==> config.mk <==
export PLATFORM = asap7
export DESIGN_NAME = mem_port_arbiter
export DESIGN_NICKNAME = d
export VERILOG_FILES = /design/src/rtl/mem_port_arbiter_pkg.sv /design/src/rtl/mem_port_arbiter_streak_counter.sv /design/src/rtl/mem_port_arbiter.sv
export SDC_FILE = /design/constraint.sdc
export NUM_CORES = 1
export LEC_CHECK = 0
export CAP_MARGIN = 40
export CORE_MARGIN = 2
export CORE_UTILIZATION = 50
export CORNER = BC
export CTS_CLUSTER_DIAMETER = 25
export CTS_CLUSTER_SIZE = 24
export DETAILED_ROUTE_END_ITERATION = 12
export DONT_BUFFER_PORTS = 1
export PLACE_DENSITY_LB_ADDON = 0.2
export SLEW_MARGIN = 20
export SYNTH_ARGS = -nofsm -noshare
export SYNTH_HDL_FRONTEND = slang
export SYNTH_HIERARCHICAL = 1
export SYNTH_MINIMUM_KEEP_SIZE = 0
export SYNTH_SLANG_ARGS = --single-unit
==> constraint.sdc <==
# times in ps, capacitances in fF
create_clock -name clk_i -period 317 [get_ports clk_i]
set_input_delay 0 -clock clk_i [delete_from_list [all_inputs] [get_ports clk_i]]
set_output_delay 0 -clock clk_i [all_outputs]
set_load 5 [all_outputs]
==> src/rtl/mem_port_arbiter_pkg.sv <==
// rtl/mem_port_arbiter_pkg.sv - shared types and constants for the memory port arbiter
//
// Purpose: FSM state encoding, transaction owner encoding and default bus
// widths shared by the arbiter, its streak counter and the CPU top.
package mem_port_arbiter_pkg;

  localparam int DEF_ADDR_W = 32;
  localparam int DEF_DATA_W = 32;

  // Wide enough for the largest legal MAX_DM_STREAK (15).
  localparam int STREAK_W = 4;

  typedef enum logic [1:0] {
    ST_IDLE = 2'd0,
    ST_BUS  = 2'd1,
    ST_RESP = 2'd2
  } arb_state_e;

  typedef enum logic {
    OWN_IF = 1'b0,
    OWN_DM = 1'b1
  } owner_e;

endpackage

==> src/rtl/mem_port_arbiter_streak_counter.sv <==
// rtl/mem_port_arbiter_streak_counter.sv - grant decision plus DM streak counter
//
// Purpose: decides which requester wins the port when the arbiter is idle.
// DM has fixed priority, except that after MAX_DM_STREAK consecutive DM
// grants taken while IF was waiting, the next grant goes to IF.
//
// Ports:
//   clk_i, rst_i   clock, asynchronous active-high reset
//   arb_en_i       arbiter is in IDLE and may grant this cycle
//   if_req_i       instruction fetch request
//   dm_req_i       data memory request
//   grant_dm_o     DM wins this cycle (only while arb_en_i)
//   grant_if_o     IF wins this cycle (only while arb_en_i)
module arb_streak_counter
  import mem_port_arbiter_pkg::*;
#(
  parameter int MAX_DM_STREAK = 4
) (
  input  logic clk_i,
  input  logic rst_i,
  input  logic arb_en_i,
  input  logic if_req_i,
  input  logic dm_req_i,
  output logic grant_dm_o,
  output logic grant_if_o
);

  localparam logic [STREAK_W-1:0] MAX_C = STREAK_W'(MAX_DM_STREAK);

  logic [STREAK_W-1:0] streak_q;
  logic [STREAK_W-1:0] streak_d;

  always_comb begin
    grant_dm_o = arb_en_i & dm_req_i & (~if_req_i | (streak_q < MAX_C));
    grant_if_o = arb_en_i & if_req_i & ~grant_dm_o;

    streak_d = streak_q;
    if (grant_dm_o) begin
      // Only DM grants that actually made IF wait count toward the streak.
      if (if_req_i) begin
        streak_d = (streak_q < MAX_C) ? streak_q + STREAK_W'(1) : streak_q;
      end else begin
        streak_d = '0;
      end
    end else if (grant_if_o) begin
      streak_d = '0;
    end
  end

  always_ff @(posedge clk_i or posedge rst_i) begin
    if (rst_i) begin
      streak_q <= '0;
    end else begin
      streak_q <= streak_d;
    end
  end

endmodule

==> src/rtl/mem_port_arbiter.sv <==
// rtl/mem_port_arbiter.sv - IF/DM arbiter for one shared multi-cycle memory port
//
// Purpose: grants the backing memory port to instruction fetch or the data
// stage, holds the latched request stable until the memory acknowledges,
// then returns registered read data with a one-cycle ack to the owner.
//
// Ports:
//   clk_i, rst_i                     clock, asynchronous active-high reset
//   if_req_i, if_addr_i              fetch request (held until if_ack_o)
//   if_rdata_o, if_ack_o             fetch data and completion pulse
//   dm_req_i, dm_we_i, dm_addr_i,
//   dm_wdata_i                       data request (held until dm_ack_o)
//   dm_rdata_o, dm_ack_o             load data and completion pulse
//   mem_req_o, mem_we_o, mem_addr_o,
//   mem_wdata_o                      backing-port request, stable while in flight
//   mem_rdata_i, mem_ack_i           backing-port completion
//   stall_o                          pipeline stall while any request is open
//   proto_err_o                      sticky protocol-error flag
module mem_port_arbiter
  import mem_port_arbiter_pkg::*;
#(
  parameter int ADDR_W        = DEF_ADDR_W,
  parameter int DATA_W        = DEF_DATA_W,
  parameter int MAX_DM_STREAK = 4
) (
  input  logic              clk_i,
  input  logic              rst_i,
  input  logic              if_req_i,
  input  logic [ADDR_W-1:0] if_addr_i,
  output logic [DATA_W-1:0] if_rdata_o,
  output logic              if_ack_o,
  input  logic              dm_req_i,
  input  logic              dm_we_i,
  input  logic [ADDR_W-1:0] dm_addr_i,
  input  logic [DATA_W-1:0] dm_wdata_i,
  output logic [DATA_W-1:0] dm_rdata_o,
  output logic              dm_ack_o,
  output logic              mem_req_o,
  output logic              mem_we_o,
  output logic [ADDR_W-1:0] mem_addr_o,
  output logic [DATA_W-1:0] mem_wdata_o,
  input  logic [DATA_W-1:0] mem_rdata_i,
  input  logic              mem_ack_i,
  output logic              stall_o,
  output logic              proto_err_o
);

  arb_state_e        state_q,     state_d;
  owner_e            owner_q,     owner_d;
  logic              mem_req_q,   mem_req_d;
  logic              mem_we_q,    mem_we_d;
  logic [ADDR_W-1:0] mem_addr_q,  mem_addr_d;
  logic [DATA_W-1:0] mem_wdata_q, mem_wdata_d;
  logic [DATA_W-1:0] if_rdata_q,  if_rdata_d;
  logic [DATA_W-1:0] dm_rdata_q,  dm_rdata_d;
  logic              if_ack_q,    if_ack_d;
  logic              dm_ack_q,    dm_ack_d;
  logic              proto_err_q, proto_err_d;

  logic grant_dm;
  logic grant_if;
  logic owner_req;

  arb_streak_counter #(
    .MAX_DM_STREAK(MAX_DM_STREAK)
  ) u_streak (
    .clk_i     (clk_i),
    .rst_i     (rst_i),
    .arb_en_i  (state_q == ST_IDLE),
    .if_req_i  (if_req_i),
    .dm_req_i  (dm_req_i),
    .grant_dm_o(grant_dm),
    .grant_if_o(grant_if)
  );

  // The owner must keep its request up until it has seen its ack.
  assign owner_req = (owner_q == OWN_DM) ? dm_req_i : if_req_i;

  always_comb begin
    state_d     = state_q;
    owner_d     = owner_q;
    mem_req_d   = mem_req_q;
    mem_we_d    = mem_we_q;
    mem_addr_d  = mem_addr_q;
    mem_wdata_d = mem_wdata_q;
    if_rdata_d  = if_rdata_q;
    dm_rdata_d  = dm_rdata_q;
    if_ack_d    = 1'b0;
    dm_ack_d    = 1'b0;
    proto_err_d = proto_err_q;

    case (state_q)
      ST_IDLE: begin
        if (mem_ack_i) begin
          proto_err_d = 1'b1;
        end
        if (grant_dm) begin
          state_d     = ST_BUS;
          owner_d     = OWN_DM;
          mem_req_d   = 1'b1;
          mem_we_d    = dm_we_i;
          mem_addr_d  = dm_addr_i;
          mem_wdata_d = dm_wdata_i;
        end else if (grant_if) begin
          state_d     = ST_BUS;
          owner_d     = OWN_IF;
          mem_req_d   = 1'b1;
          mem_we_d    = 1'b0;
          mem_addr_d  = if_addr_i;
          mem_wdata_d = '0;
        end
      end

      ST_BUS: begin
        if (!owner_req) begin
          proto_err_d = 1'b1;
        end
        if (mem_ack_i) begin
          mem_req_d = 1'b0;
          state_d   = ST_RESP;
          // Ack is registered so it lines up with the RESP cycle.
          if (owner_q == OWN_DM) begin
            dm_rdata_d = mem_rdata_i;
            dm_ack_d   = 1'b1;
          end else begin
            if_rdata_d = mem_rdata_i;
            if_ack_d   = 1'b1;
          end
        end
      end

      ST_RESP: begin
        if (mem_ack_i || !owner_req) begin
          proto_err_d = 1'b1;
        end
        state_d = ST_IDLE;
      end

      default: begin
        state_d   = ST_IDLE;
        mem_req_d = 1'b0;
      end
    endcase
  end

  always_ff @(posedge clk_i or posedge rst_i) begin
    if (rst_i) begin
      state_q     <= ST_IDLE;
      owner_q     <= OWN_IF;
      mem_req_q   <= 1'b0;
      mem_we_q    <= 1'b0;
      mem_addr_q  <= '0;
      mem_wdata_q <= '0;
      if_rdata_q  <= '0;
      dm_rdata_q  <= '0;
      if_ack_q    <= 1'b0;
      dm_ack_q    <= 1'b0;
      proto_err_q <= 1'b0;
    end else begin
      state_q     <= state_d;
      owner_q     <= owner_d;
      mem_req_q   <= mem_req_d;
      mem_we_q    <= mem_we_d;
      mem_addr_q  <= mem_addr_d;
      mem_wdata_q <= mem_wdata_d;
      if_rdata_q  <= if_rdata_d;
      dm_rdata_q  <= dm_rdata_d;
      if_ack_q    <= if_ack_d;
      dm_ack_q    <= dm_ack_d;
      proto_err_q <= proto_err_d;
    end
  end

  assign mem_req_o   = mem_req_q;
  assign mem_we_o    = mem_we_q;
  assign mem_addr_o  = mem_addr_q;
  assign mem_wdata_o = mem_wdata_q;
  assign if_rdata_o  = if_rdata_q;
  assign dm_rdata_o  = dm_rdata_q;
  assign if_ack_o    = if_ack_q;
  assign dm_ack_o    = dm_ack_q;
  assign proto_err_o = proto_err_q;

  // Stall drops in the ack cycle so the pipeline advances exactly once.
  assign stall_o = (if_req_i & ~if_ack_q) | (dm_req_i & ~dm_ack_q);

endmodule

==> results of run 1 <==
-- final cells by class --
cell class / count / area, µm²
Multi-Input combinational cell: 286 / 31.29
Tap cell: 100 / 2.916
Fill cell: 786 / 50.51
Tie cell: 139 / 6.080
Sequential cell: 139 / 52.69
Timing Repair Buffer: 408 / 30.36
Clock buffer: 21 / 4.024
Clock inverter: 11 / 1.006
Inverter: 176 / 7.757
-- power by group through the flow --
| stage | Clock [mW] | Sequential, mW | Combinational [mW] |
|---|---|---|---|
| 6_report | 0.658 | 1.28 | 2.09 |
| 5_1_grt | 0.683 | 1.29 | 2.16 |
| 4_1_cts | 0.661 | 1.28 | 1.84 |
| 3_5_place_dp | 0 | 1.29 | 1.62 |
| 3_3_place_gp | 0 | 1.28 | 1.60 |
| 2_1_floorplan | 0 | 1.28 | 1.56 |
-- routing by layer --
layer	wire length (µm)	vias to the layer above	share of wire [%]	track usage, %
M1	-	3116	-	-
M2	865	4629	29	19.46
M3	1441	1017	48	18.11
M4	496	174	16	6.099
M5	208	2	6.9	4.387
M6	0	0	0	0
M7	0	-	0	0
-- synthesized netlist by cell type, drive strengths merged, types with 2 or more instances --
cell type / instances
OAI21: 3
NAND2: 33
INV: 176
AO32: 35
OR5: 64
AND4: 2
AO21: 5
DFFASRHQN: 139
AND3: 3
BUF: 60
OA211: 35
OA21: 64
TIEHI: 2
AOI21: 33
AND2: 3
-- timing repair --
action	CTS	global route
setup buffers	0	3
hold buffers	180	214
resized for setup	0	1
setup endpoints to repair	0	26
hold endpoints to repair	278	135
-- kinds of logic (layout without fill, tap and decap cells) --
| family | Yosys count | count (layout) | synth area share (%) |
|---|---|---|---|
| simple gates | 107 | 108 | 11.72 |
| flops | 139 | 139 | 54.44 |
| xor+xnor | 1 | 1 | 0.1657 |
| other cells | 2 | 139 | 0.09038 |
| compound gates | 177 | 177 | 20.26 |
| buf+inv | 236 | 616 | 13.33 |
-- final timing paths --
| check | end | slack (ps) |
|---|---|---|
| hold reg to reg | mem_addr_o[9] | 40 |
| setup / recovery | mem_addr_o[8] | -30 |
| hold / removal | mem_addr_o[9] | -46 |
| max in group asynchronous | mem_addr_o[9] | 231 |
| setup reg to reg | mem_addr_o[8] | -30 |
| min in group asynchronous | dm_rdata_o[1] | 8 |
-- metrics by stage --
step | area, µm² | setup TNS (ps) | power, mW | utilization [%] | hold slack [ps]
2_1_floorplan | 102.8 | 0 | 2.833 | - | -9.281
3_3_place_gp | 101.6 | 0 | 2.886 | 54.45 | -7.263
3_5_place_dp | 101.9 | 0 | 2.909 | 54.62 | -6.322
4_1_cts | 120.1 | 0 | 3.776 | 64.34 | -49.55
5_1_grt | 136.1 | 0 | 4.135 | 72.94 | -48.26
6_report | 136.1 | -311.4 | 4.029 | 72.94 | -45.62
-- flip-flops by register name, indices dropped and copies added, names as in the netlist --
register / count
owner_q: 1
proto_err_o: 1
mem_addr_o: 32
state_q: 2
mem_we_o: 1
mem_req_o: 1
mem_wdata_o: 32
u_streak/streak_q: 3
if_rdata_o: 32
if_ack_o: 1
dm_rdata_o: 32
dm_ack_o: 1
-- tightest hold or removal path, cell delays in order --
cell and delay, ps:
NAND2x1 4, OA211x2 16, AOI21x1 6
==> results.py, run 1 <==
metrics = {
    "status": {
        "outcome": "finished with violations",
        "failed_checks": "hold timing, setup timing",
    },
    "power": {
        "clkPwrFrac_pct": 16.3,
        "power_leakage_nw": 66.70,
        "sw_frac_of_total_pct": 42.56,
        "seqPwrFrac_pct": 31.8,
        "vdd_drop_max_mv": 7.873,
        "p_per_area_nw_per_um2": 29600,
        "p_switching_mw": 1.715,
        "intPower_mw": 2.314,
        "pwr-share-comb_pct": 51.9,
    },
    "global_routing": {
        "grt_max_degree": 99,
        "overflow": 0,
        "grt_pass1_vias": 7117,
        "grt_pass1_wl_mm": 3.988,
        "grtUsageTotal_pct": 9.697,
    },
    "timing": {
        "fin_crit_ps": 347.0,
        "max_freq_mhz": 2881,
        "hold_viol_final": 77,
        "min_period_over_period_pct": 109.5,
        "finalMaxSlewViolations": 0,
        "worst_slack_ps": -30.05,
        "grt_setup_unrepaired": "no",
        "hold_slack_ps": -45.62,
        "finClkSkew_ps": 3.624,
        "maxSlewHeadroom_pct": 5.781,
        "setup_violations": 29,
        "worstMarginPinSlew_ps": 301.5,
    },
    "clock_network": {
        "clk_pin_slew_ps": 11,
        "htree_levels": 4,
        "cts.sinks": 139,
        "numCtsBuffers": 17,
        "cts_tree": "done",
        "cts_root_buf": "BUFx4",
        "clk_latency_ps": 61,
        "clk_path_buf_depth": 2,
    },
    "synth": {
        "yosys.area.top_type": "DFFASRHQNx1",
        "synth_seq_cells": 139,
        "syn_avg_cell_area_um2": 0.1462,
        "synth.area.top_cells": "DFFASRHQNx1 (54%), INVx1 (7.9%), OR5x1 (7.7%), OA21x2 (6.7%), AO32x1 (4.2%)",
        "syn_area_um2": 96.80,
        "ys_seq_area_share_pct": 54.44,
        "yosys_warnings": 33,
        "post-synth-top-area-fraction_pct": 54.44,
        "synth_ff_type": "DFFASRHQNx1",
        "synth_cells": 662,
        "synth_cell_types": 25,
        "synth-async-reset-ratio_pct": 100.0,
    },
    "placement": {
        "dp_hpwl_mm": 1.839,
        "dp_cells": 850,
        "port_buffers": 0,
        "place_ws_ps": 48.13,
        "gp_congestion": 0.5726,
    },
    "hold_path": {
        "hp-start": "dm_addr_i[9]",
        "hold_path_class": "primary input to flip-flop",
        "holdPathStages": 3,
    },
    "floorplanning": {
        "die_area_um2": 320.9,
        "dieWidth_um": 17.91,
        "die_h_um": 17.91,
        "initial_utilization_pct": 51.87,
        "rows": 50,
        "io_pins": 268,
        "core-area_um2": 186.6,
    },
    "critical_path": {
        "path_class": "flip-flop to flip-flop",
        "max_stage_delay_ps": 50,
        "cp_data_arrival_time_ps": 403,
        "crit_chain": "AND2x6, OA211x2, BUFx6f, NAND2x1, BUFx2, OA211x2, BUFx2, AOI21x1, BUFx2",
        "path_buf_inv": 4,
        "r2r_start": "state_q[1]",
        "path_max_fanout": 98,
        "path_depth": 9,
        "crit_start": "state_q[1]",
        "worstSetupStartpointType": "flip-flop",
        "path_common_cell": "BUFx2",
        "crit_slowest_cell": "DFFASRHQNx1",
        "cp_top_family": "buffers and inverters",
        "reg2reg_depth": 9,
        "endpoint_kind": "flip-flop",
        "required_ps": 373,
    },
    "route": {
        "antenna_left": 0,
        "wl_per_cell_um": 2.353,
        "avgViaCountPerCell": 6.983,
        "route.detailed.drc": 0,
        "wl_mm": 3.012,
        "vias": 8938,
        "drt_pre_antenna_iters": 4,
        "first_iter_violations": 321,
    },
    "layout": {
        "areaGrowthSynthToFinish_pct": 40.62,
        "drive_gt1_share_pct": 46.61,
        "layout_common_cells": "BUFx2 (395), INVx1 (173), DFFASRHQNx1 (139), TIEHIx1 (139)",
        "diodes": 0,
        "final_cells": 1280,
        "final_common_cell": "BUFx2",
        "nNetsFinal": 1301,
    },
    "flow_run": {
        "cap_violations": 0,
    },
}
No activity file was read; power rests on OpenSTA's default activity.
==> inputs of run 2 (changes only) <==
--- a/config.mk
+++ b/config.mk
@@ -5,6 +5,8 @@
 export SDC_FILE = /design/constraint.sdc
 export NUM_CORES = 1
 export LEC_CHECK = 0
+export ABC_AREA = 1
+export ABC_CLOCK_PERIOD_IN_PS = 317
 export CAP_MARGIN = 40
 export CORE_MARGIN = 2
 export CORE_UTILIZATION = 50
==> run 2 against run 1 <==
  * The run ends with hold timing unresolved
  * Via count up 1.0%
  * Fmax up 14%
  * Clock skew down 0.27 ps
  * Combinational power up 37%
  * Critical path depth up 3
  * First-iteration DRC count down 62%
  * Global-route usage down 1.1 points
  * Utilization down 2.0 points
  * Non-clock buffer count up 77
  * Sequential power about the same
  * Count of clock-buffer cells in the layout down 1
==> results.py, run 2 <==
metrics = {
    "power": {
        "p_total_mw": 4.847,
        "vdd_drop_max_mv": 11.75,
        "p_per_area_nw_per_um2": 29360,
        "power_leakage_nw": 76.80,
    },
    "hold_path": {
        "hold_path_class": "primary input to flip-flop",
        "holdPathStages": 3,
        "min_to": "mem_addr_o[31]",
        "hp-start": "dm_addr_i[31]",
    },
    "synth": {
        "synth.area.top_cells": "DFFASRHQNx1 (44%), AOI21x1 (9.6%), NOR2x2 (6.3%), NOR2x1 (6.2%), NOR3x1 (6.0%)",
        "synth_cells": 790,
        "synth_cell_types": 26,
        "synth_common_cells": "INVx1 (155), DFFASRHQNx1 (139), AOI21x1 (98)",
        "syn_area_um2": 119.5,
        "synth_ff_type": "DFFASRHQNx1",
        "yosys.area.top_type": "DFFASRHQNx1",
        "ys_seq_area_share_pct": 44.10,
        "synth_most_common_cell": "INVx1",
        "syn_avg_cell_area_um2": 0.1512,
        "yosys_warnings": 33,
        "synth-async-reset-ratio_pct": 100.0,
        "synth_seq_cells": 139,
        "post-synth-top-area-fraction_pct": 44.10,
    },
    "clock_network": {
        "cts.sinks": 139,
        "clk_latency_ps": 61,
        "cts_tree": "done",
        "cts_root_buf": "BUFx4",
        "htree_levels": 4,
        "clk_pin_slew_ps": 12,
        "clk_path_buf_depth": 2,
        "numCtsBuffers": 17,
    },
    "route": {
        "wl_per_cell_um": 2.004,
        "avgViaCountPerCell": 5.995,
        "first_iter_violations": 122,
        "antenna_left": 0,
        "wl_mm": 3.018,
        "drt_pre_antenna_iters": 4,
        "route.detailed.drc": 0,
        "vias": 9028,
    },
    "floorplanning": {
        "core-area_um2": 232.7,
        "dieWidth_um": 19.46,
        "initial_utilization_pct": 51.35,
        "rows": 56,
        "die_area_um2": 378.6,
        "die_h_um": 19.46,
        "io_pins": 268,
    },
    "timing": {
        "maxSlewHeadroom_pct": 62.79,
        "fin_crit_ps": 304.5,
        "worstMarginPinSlew_ps": 119.1,
        "worst_slack_ps": 12.47,
        "min_period_over_period_pct": 96.07,
        "finClkSkew_ps": 3.351,
        "max_freq_mhz": 3284,
        "finalMaxSlewViolations": 0,
        "setup_tns_ps": 0,
        "grt_setup_unrepaired": "no",
        "setup_violations": 0,
        "hold_slack_ps": -49.38,
        "hold_viol_final": 73,
    },
    "layout": {
        "final_cells": 1506,
        "layout_common_cells": "BUFx2 (462), INVx1 (153), DFFASRHQNx1 (139), TIEHIx1 (139), AOI21x1 (98)",
        "nNetsFinal": 1515,
        "regArea_um2": 52.69,
        "fillCellCount": 1091,
        "areaGrowthSynthToFinish_pct": 38.15,
        "drive_gt1_share_pct": 47.13,
        "fin_area_um2": 165.1,
        "multi_input_area_um2": 50.21,
        "diodes": 0,
        "final_common_cell": "BUFx2",
    },
    "status": {
        "outcome": "finished with violations",
        "failed_checks": "hold timing",
    },
    "global_routing": {
        "grt_pass1_wl_mm": 4.182,
        "grt_pass1_vias": 7440,
        "grt_max_degree": 66,
        "grtUsageTotal_pct": 8.570,
        "overflow": 0,
    },
    "flow_run": {
        "cap_violations": 0,
    },
    "placement": {
        "gp_congestion": 0.5414,
        "dp_hpwl_mm": 1.980,
        "port_buffers": 0,
        "dp_cells": 1012,
        "place_ws_ps": 51.07,
        "dpl_cell_area_um2": 125.6,
    },
    "critical_path": {
        "path_max_fanout": 65,
        "required_ps": 363,
        "r2r_start": "state_q[1]",
        "worstSetupStartpointType": "flip-flop",
        "endpoint_kind": "flip-flop",
        "reg2reg_depth": 12,
        "cp_data_arrival_time_ps": 350,
        "path_class": "flip-flop to flip-flop",
        "ff2ff_setup_slack_ps": 12,
        "r2r-end": "mem_addr_o[26]",
    },
}
run 2: cell types whose count changed after synthesis, sizes merged, moves of 35 or more:
cell / before / now
NOR3: 0 / 65
OA21: 64 / 0
AO32: 35 / 0
OA211: 35 / 0
AOI21: 33 / 98
NOR2: 0 / 136
OR5: 64 / 0
run 2: how the worst max path moves through the flow:
stage	slack [ps]	endpoint	startpoint	depth (start not counted)
finish	12	mem_addr_o[26]	state_q[1]	12
global placement	55	mem_wdata_o[11]	state_q[1]	9
CTS	36	mem_wdata_o[17]	state_q[1]	10
detailed placement	51	mem_wdata_o[9]	state_q[1]	9
global route	14	mem_addr_o[26]	state_q[1]	12
floorplan	63	dm_ack_o	rst_i	1
run 2: where the power goes:
| part | internal [mW] | switching [mW] | leakage (nW) | total, mW |
|---|---|---|---|---|
| combinational | 1.02 | 1.84 | 55.5 | 2.86 |
| clock | 0.381 | 0.305 | 4.75 | 0.687 |
| sequential | 1.13 | 0.172 | 16.6 | 1.30 |
run 2: critical path, cell delays in order (launching register included):
cell and delay (ps):
DFFASRHQNx1 65, NAND2x2 14, INVx2 16, AND2x4 16
OAI21x1 13, INVx2 11, BUFx6f 28, NOR2x1 22
BUFx2 18, AO21x1 16, BUFx2 15, AOI21x1 8
BUFx2 15
run 2: per-layer routing:
layer,track usage (%),share of wire [%],wire [µm]
M2,17.60,32,978
M3,15.88,49,1478
M4,5.313,13,386
M5,3.641,5.8,175
M6,0,0,0
M7,0,0,0
run 2: cells by family after synthesis:
logic type	share of synthesized area, %
AOI/OAI and AO/OA	16.78
xor gates and xnor gates	0.1464
buffers and inverters	13.85
DFF	44.10
other	0.07322
and+or+nand+nor	25.05
run 2: what timing repair did:
action / 4_1_cts / 5_1_grt
setup endpoints to repair: 0 / 0
setup buffers: 0 / 0
resized for setup: 0 / 0
hold buffers: 210 / 252
endpoints found under the hold margin: 277 / 131
run 2: layout make-up:
class	count	share of cell area (%)
Clock inverter	12	1.095
Inverter	209	6.068
Clock buffer	20	2.429
Tie cell	139	3.683
Timing Repair Buffer	485	22.40
Tap cell	112	1.979
Sequential cell	139	31.92
Multi-Input combinational cell	390	30.42
run 2: through the flow:
stage | util (%) | hold slack, ps
2_1_floorplan | - | -9.281
3_3_place_gp | 53.55 | -1.831
3_5_place_dp | 53.96 | -2.042
4_1_cts | 63.04 | -61.24
5_1_grt | 70.93 | -52.46
6_report | 70.93 | -49.38
